<file path="config.mk">
export PLATFORM = ihp-sg13g2
export DESIGN_NAME = shader_program_scheduler_flat
export DESIGN_NICKNAME = d
export VERILOG_FILES = /design/src/rtl/shader_program_scheduler_if.sv /design/src/rtl/shader_program_scheduler.sv /design/src/flat_wrapper.sv
export SDC_FILE = /design/constraint.sdc
export NUM_CORES = 1
export LEC_CHECK = 0
export BUFFER_PORTS_ARGS = -buffer_cell sg13g2_buf_2
export CAP_MARGIN = 25
export CORE_MARGIN = 30
export CORE_UTILIZATION = 54
export CTS_CLUSTER_SIZE = 8
export DETAILED_ROUTE_END_ITERATION = 12
export PLACE_DENSITY = 0.75
export SLEW_MARGIN = 20
export SYNTH_ARGS = -nofsm -noshare
export SYNTH_HDL_FRONTEND = slang
export SYNTH_SLANG_ARGS = --single-unit
export TNS_END_PERCENT = 10
</file>
<file path="constraint.sdc">
create_clock -name clk_i -period 1.2 [get_ports clk_i]
set_input_delay 0.12 -clock clk_i [delete_from_list [all_inputs] [get_ports clk_i]]
set_output_delay 0.12 -clock clk_i [all_outputs]
set_load 0.01 [all_outputs]
</file>
<file path="src/rtl/shader_program_scheduler_if.sv">
// Handshake and memory-port bundle between the SPI instruction stream,
// the program scheduler and the shader instruction memory.
interface shader_program_scheduler_if #(
  parameter int INSTR_W = 8
);
  logic               wr_valid_i;
  logic [INSTR_W-1:0] wr_instr_i;
  logic               wr_ready_o;
  logic               abort_i;
  logic               vblank_i;
  logic               exec_busy_i;
  logic               mem_shift_o;
  logic               mem_load_o;
  logic [INSTR_W-1:0] mem_instr_o;
  logic               pending_o;
  logic               swap_done_o;
  logic [7:0]         swap_count_o;
  logic               overflow_o;

  modport master (
    output wr_valid_i, wr_instr_i, abort_i, vblank_i, exec_busy_i,
    input  wr_ready_o, mem_shift_o, mem_load_o, mem_instr_o,
           pending_o, swap_done_o, swap_count_o, overflow_o
  );

  modport slave (
    input  wr_valid_i, wr_instr_i, abort_i, vblank_i, exec_busy_i,
    output wr_ready_o, mem_shift_o, mem_load_o, mem_instr_o,
           pending_o, swap_done_o, swap_count_o, overflow_o
  );
endinterface

</file>
<file path="src/rtl/shader_program_scheduler.sv">
// Stages a complete shader program from the SPI receiver and copies it into
// the shader instruction memory in one burst while blanking and idle.
module shader_program_scheduler #(
  parameter int NUM_INSTR = 12,
  parameter int INSTR_W   = 8
) (
  input logic                       clk_i,
  input logic                       rst_ni,
  shader_program_scheduler_if.slave bus
);

  localparam int               PTR_W    = $clog2(NUM_INSTR);
  localparam logic [PTR_W-1:0] LAST_IDX = PTR_W'(NUM_INSTR - 1);

  typedef enum logic [1:0] {
    IDLE,
    FILL,
    PENDING,
    COPY
  } state_t;

  state_t             state;
  state_t             state_next;
  logic [PTR_W-1:0]   wp;
  logic [PTR_W-1:0]   rp;
  logic [INSTR_W-1:0] stage_buf [NUM_INSTR];

  logic               wr_ready;
  logic               accept;
  logic               copy_step;
  logic               copy_drain;

  logic               mem_strobe_q;
  logic [INSTR_W-1:0] mem_instr_q;
  logic               pending_q;
  logic               swap_done_q;
  logic [7:0]         swap_count_q;
  logic               overflow_q;

  assign wr_ready = (state == IDLE) || (state == FILL);

  assign bus.wr_ready_o   = wr_ready;
  assign bus.mem_shift_o  = mem_strobe_q;
  assign bus.mem_load_o   = mem_strobe_q;
  assign bus.mem_instr_o  = mem_instr_q;
  assign bus.pending_o    = pending_q;
  assign bus.swap_done_o  = swap_done_q;
  assign bus.swap_count_o = swap_count_q;
  assign bus.overflow_o   = overflow_q;

  always_ff @(posedge clk_i or negedge rst_ni) begin
    if (!rst_ni) begin
      state <= IDLE;
    end else begin
      state <= state_next;
    end
  end

  // The strobe register doubles as the copy phase marker: once rp has wrapped
  // the strobe falls for one drain cycle, then the swap is reported.
  always_comb begin
    state_next = state;
    accept     = 1'b0;
    copy_step  = 1'b0;
    copy_drain = 1'b0;
    unique case (state)
      IDLE: begin
        if (bus.wr_valid_i && !bus.abort_i) begin
          accept     = 1'b1;
          state_next = FILL;
        end
      end
      FILL: begin
        if (bus.abort_i) begin
          state_next = IDLE;
        end else if (bus.wr_valid_i) begin
          accept = 1'b1;
          if (wp == LAST_IDX) begin
            state_next = PENDING;
          end
        end
      end
      PENDING: begin
        if (bus.abort_i) begin
          state_next = IDLE;
        end else if (bus.vblank_i && !bus.exec_busy_i) begin
          copy_step  = 1'b1;
          state_next = COPY;
        end
      end
      COPY: begin
        if (mem_strobe_q) begin
          copy_step = (rp != '0);
        end else begin
          copy_drain = 1'b1;
          state_next = IDLE;
        end
      end
      default: state_next = IDLE;
    endcase
  end

  always_ff @(posedge clk_i) begin
    if (accept) begin
      stage_buf[wp] <= bus.wr_instr_i;
    end
  end

  always_ff @(posedge clk_i or negedge rst_ni) begin
    if (!rst_ni) begin
      wp           <= '0;
      rp           <= '0;
      mem_strobe_q <= 1'b0;
      mem_instr_q  <= '0;
      pending_q    <= 1'b0;
      swap_done_q  <= 1'b0;
      swap_count_q <= '0;
      overflow_q   <= 1'b0;
    end else begin
      if (accept) begin
        wp <= (wp == LAST_IDX) ? '0 : wp + 1'b1;
      end else if (bus.abort_i && (state == FILL || state == PENDING)) begin
        wp <= '0;
      end

      if (copy_step) begin
        rp <= (rp == LAST_IDX) ? '0 : rp + 1'b1;
      end

      mem_strobe_q <= copy_step;
      mem_instr_q  <= copy_step ? stage_buf[rp] : '0;
      pending_q    <= (state_next == PENDING);
      swap_done_q  <= copy_drain;
      if (copy_drain) begin
        swap_count_q <= swap_count_q + 8'd1;
      end

      // Abort outside a copy clears the sticky flag even if a write collides.
      if (bus.abort_i && state != COPY) begin
        overflow_q <= 1'b0;
      end else if (bus.wr_valid_i && !wr_ready) begin
        overflow_q <= 1'b1;
      end
    end
  end

endmodule
</file>
<file path="src/flat_wrapper.sv">
// flat-port wrapper written by rule: the top's interface ports become plain ports
module shader_program_scheduler_flat 
#(
  parameter int NUM_INSTR = 12,
  parameter int INSTR_W   = 8
)
  (clk_i, rst_ni, bus_wr_valid_i, bus_wr_instr_i, bus_abort_i, bus_vblank_i, bus_exec_busy_i, bus_wr_ready_o, bus_mem_shift_o, bus_mem_load_o, bus_mem_instr_o, bus_pending_o, bus_swap_done_o, bus_swap_count_o, bus_overflow_o);
  shader_program_scheduler_if #(.INSTR_W(INSTR_W)) bus_i ();
  input logic clk_i;
  input logic rst_ni;
  input wire logic [$bits(bus_i.wr_valid_i)-1:0] bus_wr_valid_i;
  input wire logic [$bits(bus_i.wr_instr_i)-1:0] bus_wr_instr_i;
  input wire logic [$bits(bus_i.abort_i)-1:0] bus_abort_i;
  input wire logic [$bits(bus_i.vblank_i)-1:0] bus_vblank_i;
  input wire logic [$bits(bus_i.exec_busy_i)-1:0] bus_exec_busy_i;
  output wire logic [$bits(bus_i.wr_ready_o)-1:0] bus_wr_ready_o;
  output wire logic [$bits(bus_i.mem_shift_o)-1:0] bus_mem_shift_o;
  output wire logic [$bits(bus_i.mem_load_o)-1:0] bus_mem_load_o;
  output wire logic [$bits(bus_i.mem_instr_o)-1:0] bus_mem_instr_o;
  output wire logic [$bits(bus_i.pending_o)-1:0] bus_pending_o;
  output wire logic [$bits(bus_i.swap_done_o)-1:0] bus_swap_done_o;
  output wire logic [$bits(bus_i.swap_count_o)-1:0] bus_swap_count_o;
  output wire logic [$bits(bus_i.overflow_o)-1:0] bus_overflow_o;
  assign bus_i.wr_valid_i = bus_wr_valid_i;
  assign bus_i.wr_instr_i = bus_wr_instr_i;
  assign bus_i.abort_i = bus_abort_i;
  assign bus_i.vblank_i = bus_vblank_i;
  assign bus_i.exec_busy_i = bus_exec_busy_i;
  assign bus_wr_ready_o = bus_i.wr_ready_o;
  assign bus_mem_shift_o = bus_i.mem_shift_o;
  assign bus_mem_load_o = bus_i.mem_load_o;
  assign bus_mem_instr_o = bus_i.mem_instr_o;
  assign bus_pending_o = bus_i.pending_o;
  assign bus_swap_done_o = bus_i.swap_done_o;
  assign bus_swap_count_o = bus_i.swap_count_o;
  assign bus_overflow_o = bus_i.overflow_o;
  shader_program_scheduler #(.NUM_INSTR(NUM_INSTR), .INSTR_W(INSTR_W)) u_core (.clk_i(clk_i), .rst_ni(rst_ni), .bus(bus_i));
endmodule
</file>
Yosys cells after proc, flatten, opt, wreduce, memory -nomap -nowiden

Memory sizes are Yosys's and may differ from the RTL's.
Cells that the tools add are included.

Bits in writable memories: 96
Register bits after elaboration: 30
Memories kept: 1
Bits of input ports: 14
Word-level logic and storage cells: 61

Memories:

| memory           | words | width | rd ports | clocked after Yosys merged registers in | write ports | line                           | source |
|---|---|---|---|---|---|---|---|
| u_core.stage_buf | 12    | 8     | 1        | 0                                       | 1           | shader_program_scheduler.sv:26 | `logic [INSTR_W-1:0] stage_buf [NUM_INSTR];` |

Reduce and logical (&&, ||, !) cells: 14
Eq/ne operators: 7
Add/sub/neg operators: 3
Multiplexer cells: 27

Operator list:

| kind                  | number |
|---|---|
| $mux W4               | 4 |
| $mux W2               | 7 |
| $mux W1               | 12 |
| $add A4 B1 Y4 const B | 2 |
| $add A8 B1 Y8 const B | 1 |
| $eq A4 B4 Y1 const B  | 2 |
| $mux W8               | 1 |
| $pmux W2 S4           | 1 |
| $eq A2 B2 Y1 const B  | 3 |
| $logic_and A1 B1 Y1   | 5 |
| $pmux W1 S2           | 2 |
| $reduce_bool A2 Y1    | 2 |
| $reduce_bool A4 Y1    | 1 |
| $logic_not A1 Y1      | 3 |
| $eq A2 B1 Y1 const B  | 1 |
| $logic_not A2 Y1      | 1 |
| $logic_or A1 B1 Y1    | 2 |
| $ne A2 B2 Y1 const B  | 1 |

Logic depth before layout (Yosys ltp)

Gate-level depths: netlist of the first run.

Depth in word-level cells: 6
Mapped depth: 7
Depth with buffers taken out: 4

Worst setup path after synthesis of the first run

Ideal clock, no wire load.

Path kind: reg-to-reg
Start point: reg u_core.state[1]
End point: reg u_core.swap_count_q[7] (netlist: u_core.bus.swap_count_o[7])
Setup time: 0.123 ns
Path buffers: 1
Arrival time: 0.856 ns
Period minus slack after synthesis: 0.979 ns
Slack: 0.221 ns
Cell stages (with the launch flop): 6
Cell sequence: dfrbpq_1 -> buf_8 -> nand3b_1 -> nor3_1 -> nand3_1 -> xnor2_1

Word-level cells in the longest chain between the ends: 2

Ends and longest elaborated chain:

| item                     | line                            | source |
|---|---|---|
| start: declaration       | shader_program_scheduler.sv:22  | `state_t state;` |
| start signal: assignment | shader_program_scheduler.sv:55  | `state <= state_next;` |
| $eq A2 B2 Y1             | shader_program_scheduler.sv:66  | `unique case (state)` |
| $mux W1                  | shader_program_scheduler.sv:66  |  |
| end signal: assignment   | shader_program_scheduler.sv:135 | `swap_count_q <= swap_count_q + 8'd1;` |
| end: declaration         | shader_program_scheduler.sv:37  | `logic [7:0] swap_count_q;` |

Every way passes these cells.
A chain may end at the register's enable or synchronous reset.

Worst setup path in the final report of the first run

Start point: reg u_core.state[0]
End point: reg u_core.mem_instr_q[7] (netlist: u_core.bus.mem_instr_o[7])

Word-level cells in the longest chain between the ends: 3

Ends and longest elaborated chain:

| item                   | line                            | source |
|---|---|---|
| $eq A2 B2 Y1           | shader_program_scheduler.sv:66  |  |
| $pmux W1 S2 (*)        | shader_program_scheduler.sv:66  |  |
| $mux W8 (*)            | shader_program_scheduler.sv:131 | `mem_instr_q <= copy_step ? stage_buf[rp] : '0;` |
| end signal: assignment | shader_program_scheduler.sv:131 |  |
| end: declaration       | shader_program_scheduler.sv:34  | `logic [INSTR_W-1:0] mem_instr_q;` |

Every way passes the cells marked *; elsewhere a longest branch is shown, timed or not.

==> results of run 1 <==
synthesized netlist by cell type, types with 4 or more instances:
master and count:
inv_1 18, nor2_1 9, xnor2_1 9, nand2_1 15, buf_8 4, a21oi_1 11
buf_4 14, buf_1 13, mux2_1 98, nand2b_1 10, a22oi_1 4, buf_2 8
nor2b_1 8, o21ai_1 9, dfrbpq_1 126, a221oi_1 8, mux4_1 24, nand3_1 5
sequential cells by signal, summed over array words and instances (netlist names):
name and count:
u_core.bus.mem_load_o 1, u_core.bus.swap_done_o 1, u_core.bus.overflow_o 1, u_core.rp 4
u_core.bus.mem_instr_o 8, u_core.state 2, u_core.wp 4, u_core.bus.pending_o 1
u_core.stage_buf 96, u_core.bus.swap_count_o 8
critical path, stage by stage (launching register included):
cell and delay [ns]:
dfrbpq_1 0.20, nor2_1 0.13, and4_1 0.27, nor2_1 0.08, buf_1 0.14, a221oi_1 0.13
path summary, 6_finish.rpt:
path,startpoint,to,slack (ns),cells after the start
setup reg to reg,u_core.state[0],u_core.bus.mem_instr_o[7],0.1,5
setup / recovery,u_core.state[0],u_core.bus.mem_instr_o[7],0.1,5
hold / removal,bus_wr_instr_i[1],u_core.stage_buf[9][1],0.01,2
max in group asynchronous,rst_ni,u_core.bus.swap_count_o[3],0.55,3
hold reg to reg,u_core.bus.swap_count_o[7],u_core.bus.swap_count_o[7],0.28,1
min in group asynchronous,rst_ni,u_core.bus.swap_count_o[5],0.36,2
metrics by stage:
stage | cell area, um2 | cells | hold slack (ns) | utilization, %
global placement | 11500 | 551 | 0.272 | 60.8
global route | 13200 | 611 | 0.00345 | 69.6
finish | 13200 | 611 | 0.0142 | 69.6
detailed placement | 11500 | 551 | 0.288 | 60.8
CTS | 13200 | 610 | 0.000199 | 69.5
floorplan | 11200 | 506 | 0.217 | -
logic make-up after synthesis:
group / after synthesis / synth area share [%]
AOI/OAI and AO/OA: 33 / 3.36
and+or+nand+nor: 61 / 5.37
other: 1 / 0.0690
DFF: 126 / 58.7
xor gates and xnor gates: 11 / 1.52
buffers and inverters: 57 / 5.35
muxes: 122 / 25.6
power groups by stage:
| stage | combinational [mW] | clock (mW) | sequential [mW] |
|---|---|---|---|
| CTS | 1.25 | 5.52 | 7.48 |
| global placement | 1.18 | 0 | 7.49 |
| global route | 1.36 | 5.73 | 7.55 |
| detailed placement | 1.22 | 0 | 7.53 |
| finish | 1.26 | 5.49 | 7.48 |
| floorplan | 1.04 | 0 | 7.38 |
layout make-up:
cell class              instances  area, um2  share of cell area, %
clock buffers                  49       1500                   11.4
clock inverters                 2       10.9                 0.0826
flip-flops and latches        126       6170                   46.8
inverters                      18       99.8                  0.757
repair buffers                 93        920                   6.98
tie cells                      96        697                   5.29
multi-input cells             227       3770                   28.6
layer usage:
layer / wire, um / part of all wire [%]
Metal2: 9520 / 55
Metal3: 7690 / 44
Metal4: 134 / 0.77
Metal5: 0 / 0
timing repair:
action	CTS	global route
resized for setup	0	3
hold buffers	8	1
hold endpoints to repair	28	5
setup endpoints to repair	0	15
==> impl_metrics.env, run 1 <==
export IMPL_p_switching_mw=2.32
export IMPL_clk_pin_slew_worst_paths_ns=0.02
export IMPL_via_count=3591
export IMPL_cp_max_fo=5
export IMPL_globalplace_congestion=0.511
export IMPL_required_ns=1.40
export IMPL_grt_pass1_vias=3962
export IMPL_h_tree_depth=5
export IMPL_grt_max_degree=17
export IMPL_fin_setup_tns_ns=0
export IMPL_ant_nets=0
export IMPL_drive_gt1_share_pct=18.0
export IMPL_internal_power_mw=11.9
export IMPL_critPathLaunchType="register"
export IMPL_die_w_um=200
export IMPL_avgSynthCellArea_um2=25.6
export IMPL_swShare_pct=16.3
export IMPL_layout_commonest_cell="dfrbpq_1"
export IMPL_drt_first_iter_violations=145
export IMPL_mostFrequentLayoutCells="dfrbpq_1 (125), mux2_1 (98), tiehi (96)"
export IMPL_clock_latency_ns=0.36
export IMPL_pre_cts_slack_ns=0.0901
export IMPL_fin_skew_ns=0.0113
export IMPL_violations="fanout limit"
export IMPL_wl_per_cell_um=28.4
export IMPL_ys_seq_area_share_pct=58.7
export IMPL_end_kind="register"
export IMPL_routed_wl_mm=17.3
export IMPL_grt_usage_pct=6.01
export IMPL_initial_core_util_pct=55.5
export IMPL_grt_util_metal4_pct=0
export IMPL_io_buffers=35
export IMPL_power_leakage_nw=473
export IMPL_drcViolationCount=0
export IMPL_finalCriticalPeriod_ns=1.10
export IMPL_chipHeight_um=200
export IMPL_cts_setup_buffers=0
export IMPL_hold_violations=0
export IMPL_pwr_share_clk_pct=38.6
export IMPL_outcome="finished with violations"
export IMPL_max_clock_freq_mhz=907
export IMPL_synth_largest_area_cell="dfrbpq_1"
export IMPL_grt_pass1_wl_mm=27.1
export IMPL_cts_buffers=49
export IMPL_core_area_um2=18900
export IMPL_syn_inst=411
export IMPL_power_density_nw_per_um2=1080
export IMPL_critPathArrivalTime_ns=1.31
export IMPL_drv_fanout=1
export IMPL_vdd_drop_max_mv=14.8
export IMPL_die_area_um2=39800
export IMPL_antenna_found_initial=0
export IMPL_grt_use_metal2_pct=14.8
export IMPL_grtUsagemetal3_pct=9.71
export IMPL_comb_power_share_pct=8.9
export IMPL_synth_top_area_share_pct=58.7
export IMPL_max_cap_violations=0
export IMPL_total_power_mw=14.2
export IMPL_cts_root_buf="buf_8"
export IMPL_setup_viol=0
export IMPL_synth_ff_type="dfrbpq_1"
export IMPL_gr_max_usage_layer="Metal2"
export IMPL_synth_seq_cells=126
export IMPL_dp_hpwl_mm=12.7
export IMPL_num_fill_cells=781
export IMPL_p_seq_share_pct=52.6
export IMPL_diodes=0
export IMPL_overflow=0
export IMPL_slew_viol_final=0
export IMPL_io_pins=36
export IMPL_clkSinkCount=126
export IMPL_area_delta_synth_final_pct=25.4
export IMPL_yosysWarnings=1
export IMPL_ys_top_cells_by_area="dfrbpq_1 (59%), mux2_1 (17%), mux4_1 (8.7%), buf_4 (1.9%), xnor2_1 (1.2%)"
export IMPL_fin_crit_sh_pct=91.8
export IMPL_synth_area_um2=10500
export IMPL_setup_slack_ns=0.0980
export IMPL_viasPerCell=5.88
export IMPL_worst_hold_path_type="in -> reg"
export IMPL_cts_tree="done"
export IMPL_clockBufferDepth=3
export IMPL_synth_cell_type_count=29
export IMPL_rsz0062_at_grt="no"
export IMPL_relSlewSlack_pct=90.1
export IMPL_fp_row_count=36
export IMPL_worstMarginPinSlew_ns=0.249
export IMPL_nets=625
export IMPL_taps=0
export IMPL_path_class="reg -> reg"
export IMPL_drtPass1Iterations=4
Power figures use the tool's default switching activity.
==> run 2, diff against run 1 <==
REMOVE_ABC_BUFFERS = 1   (was default)
==> run 2 against run 1 <==
  * The flow still finishes with violations (fanout limit)
  * Final cell count rose by 0.98%
  * Largest power group unchanged
  * Core utilization rose by 0.59 points
  * Flip-flop and latch count did not move
  * Sequential power barely moved
  * Non-clock buffer count rose by 6
  * Global-route usage rose by 0.39 points
  * Routed wire length rose by 7.7%
  * Cell area rose by 0.85%
  * Worst hold slack improved by 0.068 ns
  * First-iteration DRC count rose by 14%
  * Sequential share of layout area fell by 0.40 points
==> impl_metrics.env, run 2 (synthesis results as in run 1) <==
export IMPL_outcome="finished with violations"
export IMPL_violations="fanout limit"
export IMPL_clk_pin_slew_worst_paths_ns=0.03
export IMPL_end_kind="register"
export IMPL_antenna_found_initial=0
export IMPL_total_power_mw=14.3
export IMPL_setup_slack_ns=0.0370
export IMPL_nets=631
export IMPL_overflow=0
export IMPL_viasPerCell=6.02
export IMPL_taps=0
export IMPL_hold_violations=0
export IMPL_crit_start="u_core.wp[3]"
export IMPL_layout_commonest_cell="dfrbpq_1"
export IMPL_max_cap_violations=0
export IMPL_critPathArrivalTime_ns=1.41
export IMPL_globalplace_congestion=0.485
export IMPL_rr_startpoint="u_core.wp[3]"
export IMPL_area_delta_synth_final_pct=26.4
export IMPL_fp_row_count=36
export IMPL_slew_viol_final=0
export IMPL_pre_cts_slack_ns=0.0219
export IMPL_path_class="reg -> reg"
export IMPL_clock_latency_ns=0.37
export IMPL_grt_max_degree=17
export IMPL_cts_buffers=49
export IMPL_drt_first_iter_violations=166
export IMPL_diodes=0
export IMPL_wl_per_cell_um=30.3
export IMPL_grt_pass1_wl_mm=28.5
export IMPL_hp_start="bus_abort_i"
export IMPL_cts_tree="done"
export IMPL_mostFrequentLayoutCells="dfrbpq_1 (125), mux2_1 (98), tiehi (96)"
export IMPL_drcViolationCount=0
export IMPL_critPathLaunchType="register"
export IMPL_critPathSlowestCell="dfrbpq_1"
export IMPL_grt_pass1_vias=4053
export IMPL_drtPass1Iterations=4
export IMPL_fin_skew_ns=0.0132
export IMPL_die_w_um=200
export IMPL_core_area_um2=18900
export IMPL_io_buffers=35
export IMPL_crit_chain="nor2b_2 -> nand3_1 -> buf_1 -> nor2_2 -> buf_4 -> mux2_1"
export IMPL_fin_crit_sh_pct=96.9
export IMPL_clkSinkCount=126
export IMPL_die_area_um2=39800
export IMPL_required_ns=1.44
export IMPL_worstMarginPinSlew_ns=0.256
export IMPL_worst_hold_path_type="in -> reg"
export IMPL_placed_cells=553
export IMPL_cp_top_family="simple AND/OR/NAND/NOR gates"
export IMPL_relSlewSlack_pct=89.8
export IMPL_via_count=3712
export IMPL_io_pins=36
export IMPL_largest_register_ffs=96
export IMPL_h_tree_depth=5
export IMPL_clockBufferDepth=3
export IMPL_finalCriticalPeriod_ns=1.16
export IMPL_fin_setup_tns_ns=0
export IMPL_slowest_delay_ns=0.23
export IMPL_power_leakage_nw=459
export IMPL_setup_viol=0
export IMPL_ant_nets=0
export IMPL_finalNonFillerCells=617
export IMPL_initial_core_util_pct=55.5
export IMPL_drive_gt1_share_pct=18.3
export IMPL_regMostFlops="u_core.stage_buf"
export IMPL_critPathBufInv=2
export IMPL_power_density_nw_per_um2=1070
export IMPL_routed_wl_mm=18.7
export IMPL_dp_hpwl_mm=13.1
export IMPL_max_clock_freq_mhz=860
export IMPL_cp_max_fo=5
export IMPL_cts_root_buf="buf_8"
export IMPL_drv_fanout=1
export IMPL_grt_usage_pct=6.40
export IMPL_chipHeight_um=200
export IMPL_vdd_drop_max_mv=27.6
run 2: cell types whose count changed in the layout (fill, tap and decap cells not counted), moves of 2 or more:
cell | previous run | this run
buf_4 | 6 | 11
buf_1 | 28 | 34
nor2_2 | 0 | 2
nor2_1 | 9 | 7
buf_2 | 48 | 41
run 2: metal layers:
layer / track usage [%] / vias up / routed length [um]
Metal4: 0 / 4 / 161
Metal2: 15.9 / 1748 / 10300
Metal5: 0 / - / 58
Metal1: - / 1915 / -
Metal3: 10.3 / 45 / 8160
run 2: per-stage QoR:
step,instance area [um2],hold slack [ns],utilization [%]
after CTS,13200,0.0517,69.8
after global placement,11500,0.270,60.9
after global routing,13300,0.0588,70.2
final,13300,0.0822,70.2
after detailed placement,11500,0.279,60.9
after floorplan,10700,0.217,-
run 2: tightest hold or removal path, cell delays in order:
cell	delay, ns
buf_2	0.10
a21oi_1	0.06
o21ai_1	0.06
o21ai_1	0.05
run 2: layout make-up:
type	instances	area, um2
Inverter	18	98.0
Multi-Input combinational cell	227	3800
Clock buffer	49	1500
Tie cell	96	697
Sequential cell	126	6170
Fill cell	815	5650
Timing Repair Buffer	99	1010
Clock inverter	2	10.9
run 2: what timing repair did:
item / 4_1_cts / 5_1_grt
hold buffers: 10 / 0
hold endpoints to repair: 33 / 0
setup buffers: 0 / 3
endpoints found under the setup margin: 1 / 36
gates resized for setup: 0 / 12
pin swaps: 0 / 1
run 2: path summary, 6_finish.rpt:
kind / to / slack [ns] / depth (start not counted)
min in group asynchronous: u_core.bus.swap_count_o[4] / 0.34 / 2
min: u_core.wp[1] / 0.08 / 4
min reg2reg: u_core.bus.swap_count_o[7] / 0.28 / 1
max reg2reg: u_core.stage_buf[9][2] / 0.04 / 6
max: u_core.stage_buf[9][2] / 0.04 / 6
max in group asynchronous: u_core.wp[3] / 0.53 / 3
run 2: where the power goes:
part	switching, mW	total (mW)	internal (mW)
combinational	0.426	1.27	0.844
clock	1.56	5.50	3.95
sequential	0.364	7.49	7.12
==> run 3, diff against run 2 <==
CORE_UTILIZATION = 39   (was 54)
PLACE_DENSITY = default   (was 0.75)
RECOVER_POWER = 50   (was default)
clock period = 1.1 ns   (was 1.2 ns; I/O delays follow)
==> run 3 against run 2 <==
  * The flow finishes with violations (fanout limit, setup timing)
  * Flip-flop and latch count stayed put
  * Sequential power is 8.7% higher
  * Count of clock-buffer cells in the layout stayed put
  * Critical path depth stayed put
  * Clock skew is 0.0049 ns lower
  * First-iteration DRC count is 20% lower
  * Global-route usage is 1.5 points lower
  * Combinational power is 9% higher
  * Die area is 26% higher
  * Largest power group unchanged
==> impl_metrics.env, run 3 (synthesis results as in run 1) <==
export IMPL_outcome="finished with violations"
export IMPL_violations="fanout limit, setup timing"
export IMPL_crit_chain="buf_4 -> nor4_2 -> buf_1 -> nand2_2 -> buf_8 -> mux2_1"
export IMPL_drtPass1Iterations=4
export IMPL_cts_buffers=49
export IMPL_chipHeight_um=224
export IMPL_hold_violations=0
export IMPL_setup_slack_ns=-0.0199
export IMPL_layout_commonest_cell="dfrbpq_1"
export IMPL_h_tree_depth=5
export IMPL_viasPerCell=5.85
export IMPL_nets=648
export IMPL_grt_pass1_vias=4150
export IMPL_grt_pass1_wl_mm=28.3
export IMPL_taps=0
export IMPL_via_count=3706
export IMPL_path_depth=6
export IMPL_globalplace_congestion=0.499
export IMPL_slowest_delay_ns=0.24
export IMPL_finish_instance_area_um2=13500
export IMPL_io_buffers=35
export IMPL_mostFrequentLayoutCells="dfrbpq_1 (124), mux2_1 (98), tiehi (96)"
export IMPL_fin_setup_tns_ns=-0.118
export IMPL_finalCriticalPeriod_ns=1.12
export IMPL_fin_skew_ns=0.00833
export IMPL_io_pins=36
export IMPL_diodes=0
export IMPL_cts_tree="done"
export IMPL_drt_first_iter_violations=133
export IMPL_setup_viol=8
export IMPL_routed_wl_mm=18.3
export IMPL_wl_per_cell_um=28.8
export IMPL_clkSinkCount=126
export IMPL_worst_hold_path_type="in -> reg"
export IMPL_relSlewSlack_pct=89.6
export IMPL_regMostFlops="u_core.stage_buf"
export IMPL_cp_max_fo=8
export IMPL_power_leakage_nw=921
export IMPL_critPathBufInv=3
export IMPL_critPathSlowestCell="nor4_2"
export IMPL_path_class="reg -> reg"
export IMPL_rsz0062_at_grt="yes"
export IMPL_ant_nets=0
export IMPL_critPathLaunchType="register"
export IMPL_required_ns=1.35
export IMPL_grt_usage_pct=4.93
export IMPL_core_area_um2=26600
export IMPL_cp_top_family="buffers and inverters"
export IMPL_initial_core_util_pct=39.5
export IMPL_die_area_um2=50300
export IMPL_grt_max_degree=17
export IMPL_max_cap_violations=0
export IMPL_clk_pin_slew_worst_paths_ns=0.02
export IMPL_clock_latency_ns=0.37
export IMPL_max_clock_freq_mhz=893
export IMPL_drcViolationCount=0
export IMPL_placed_cell_area_um2=11700
export IMPL_worstMarginPinSlew_ns=0.261
export IMPL_cts_root_buf="buf_8"
export IMPL_die_w_um=224
export IMPL_antenna_found_initial=0
export IMPL_vdd_drop_max_mv=35.3
export IMPL_dp_hpwl_mm=13.0
export IMPL_largest_register_ffs=96
export IMPL_fin_crit_sh_pct=102
export IMPL_whs_path_depth=4
export IMPL_fp_row_count=43
export IMPL_r2r_cells=6
export IMPL_area_delta_synth_final_pct=28.9
export IMPL_slew_viol_final=0
export IMPL_power_density_nw_per_um2=1150
export IMPL_drive_gt1_share_pct=18.9
export IMPL_drv_fanout=1
export IMPL_end_kind="register"
export IMPL_critPathArrivalTime_ns=1.37
export IMPL_clockBufferDepth=3
export IMPL_overflow=0
## run 3: cell count changes in the layout (fill, tap and decap cells not counted), moves of 2 or more
cell / previous run / this run
buf_8: 36 / 43
nor2b_1: 7 / 3
nor2b_2: 1 / 5
buf_1: 34 / 50
nand2_2: 0 / 2
buf_2: 41 / 35
nand2_1: 15 / 13
## run 3: final timing paths
path | startpoint | endpoint | slack (ns)
min in group asynchronous | rst_ni | u_core.bus.pending_o | 0.40
max in group asynchronous | rst_ni | u_core.bus.mem_instr_o[0] | 0.37
min reg2reg | u_core.bus.swap_count_o[7] | u_core.bus.swap_count_o[7] | 0.28
min | bus_abort_i | u_core.bus.pending_o | 0.06
max | u_core.state[1] | u_core.stage_buf[7][0] | -0.02
max reg2reg | u_core.state[1] | u_core.stage_buf[7][0] | -0.02
## run 3: area by class of cell
cell class / instances / area, um2
fill: 1421 / 13100
sequential: 126 / 6180
multi-input combinational: 227 / 3820
clock buffer: 49 / 1500
timing repair buffer: 116 / 1240
tie: 96 / 697
inverter: 18 / 98.0
clock inverter: 2 / 10.9
## run 3: through the flow
| stage | hold slack, ns | cells | utilization [%] | power, mW | setup slack [ns] |
|---|---|---|---|---|---|
| finish | 0.0644 | 634 | 50.9 | 15.5 | -0.0199 |
| global route | 0.0630 | 634 | 50.9 | 16.0 | -0.0712 |
| CTS | 0.0334 | 628 | 50.5 | 15.6 | -0.0345 |
| detailed placement | 0.272 | 565 | 44.1 | 9.52 | -0.0441 |
| global placement | 0.270 | 565 | 44.1 | 9.47 | -0.0299 |
| floorplan | 0.207 | 467 | - | 9.13 | -0.432 |
## run 3: worst reg2reg max path: stages (launching register included)
cell,delay [ns]
dfrbpq_2,0.21
buf_4,0.10
nor4_2,0.24
buf_1,0.14
nand2_2,0.07
buf_8,0.11
mux2_1,0.14
## run 3: layer usage
| metal | global-route usage [%] | up-vias | routed length, um |
|---|---|---|---|
| Metal1 | - | 1949 | - |
| Metal2 | 11.6 | 1732 | 9710 |
| Metal3 | 8.42 | 25 | 8410 |
| Metal4 | 0 | 0 | 131 |
| Metal5 | 0 | - | 0 |
## run 3: report_power, final
group          total [mW]  internal (mW)  switching [mW]
registers            8.14           7.77           0.376
clock network        6.00           4.31            1.70
logic                1.38          0.939           0.442
## run 3: what timing repair did
action | 4_1_cts | 5_1_grt
hold endpoints to repair | 36 | 0
resized for setup | 3 | 18
hold buffers | 11 | 0
pin swaps | 4 | 3
setup endpoints to repair | 66 | 108
setup buffers | 1 | 6
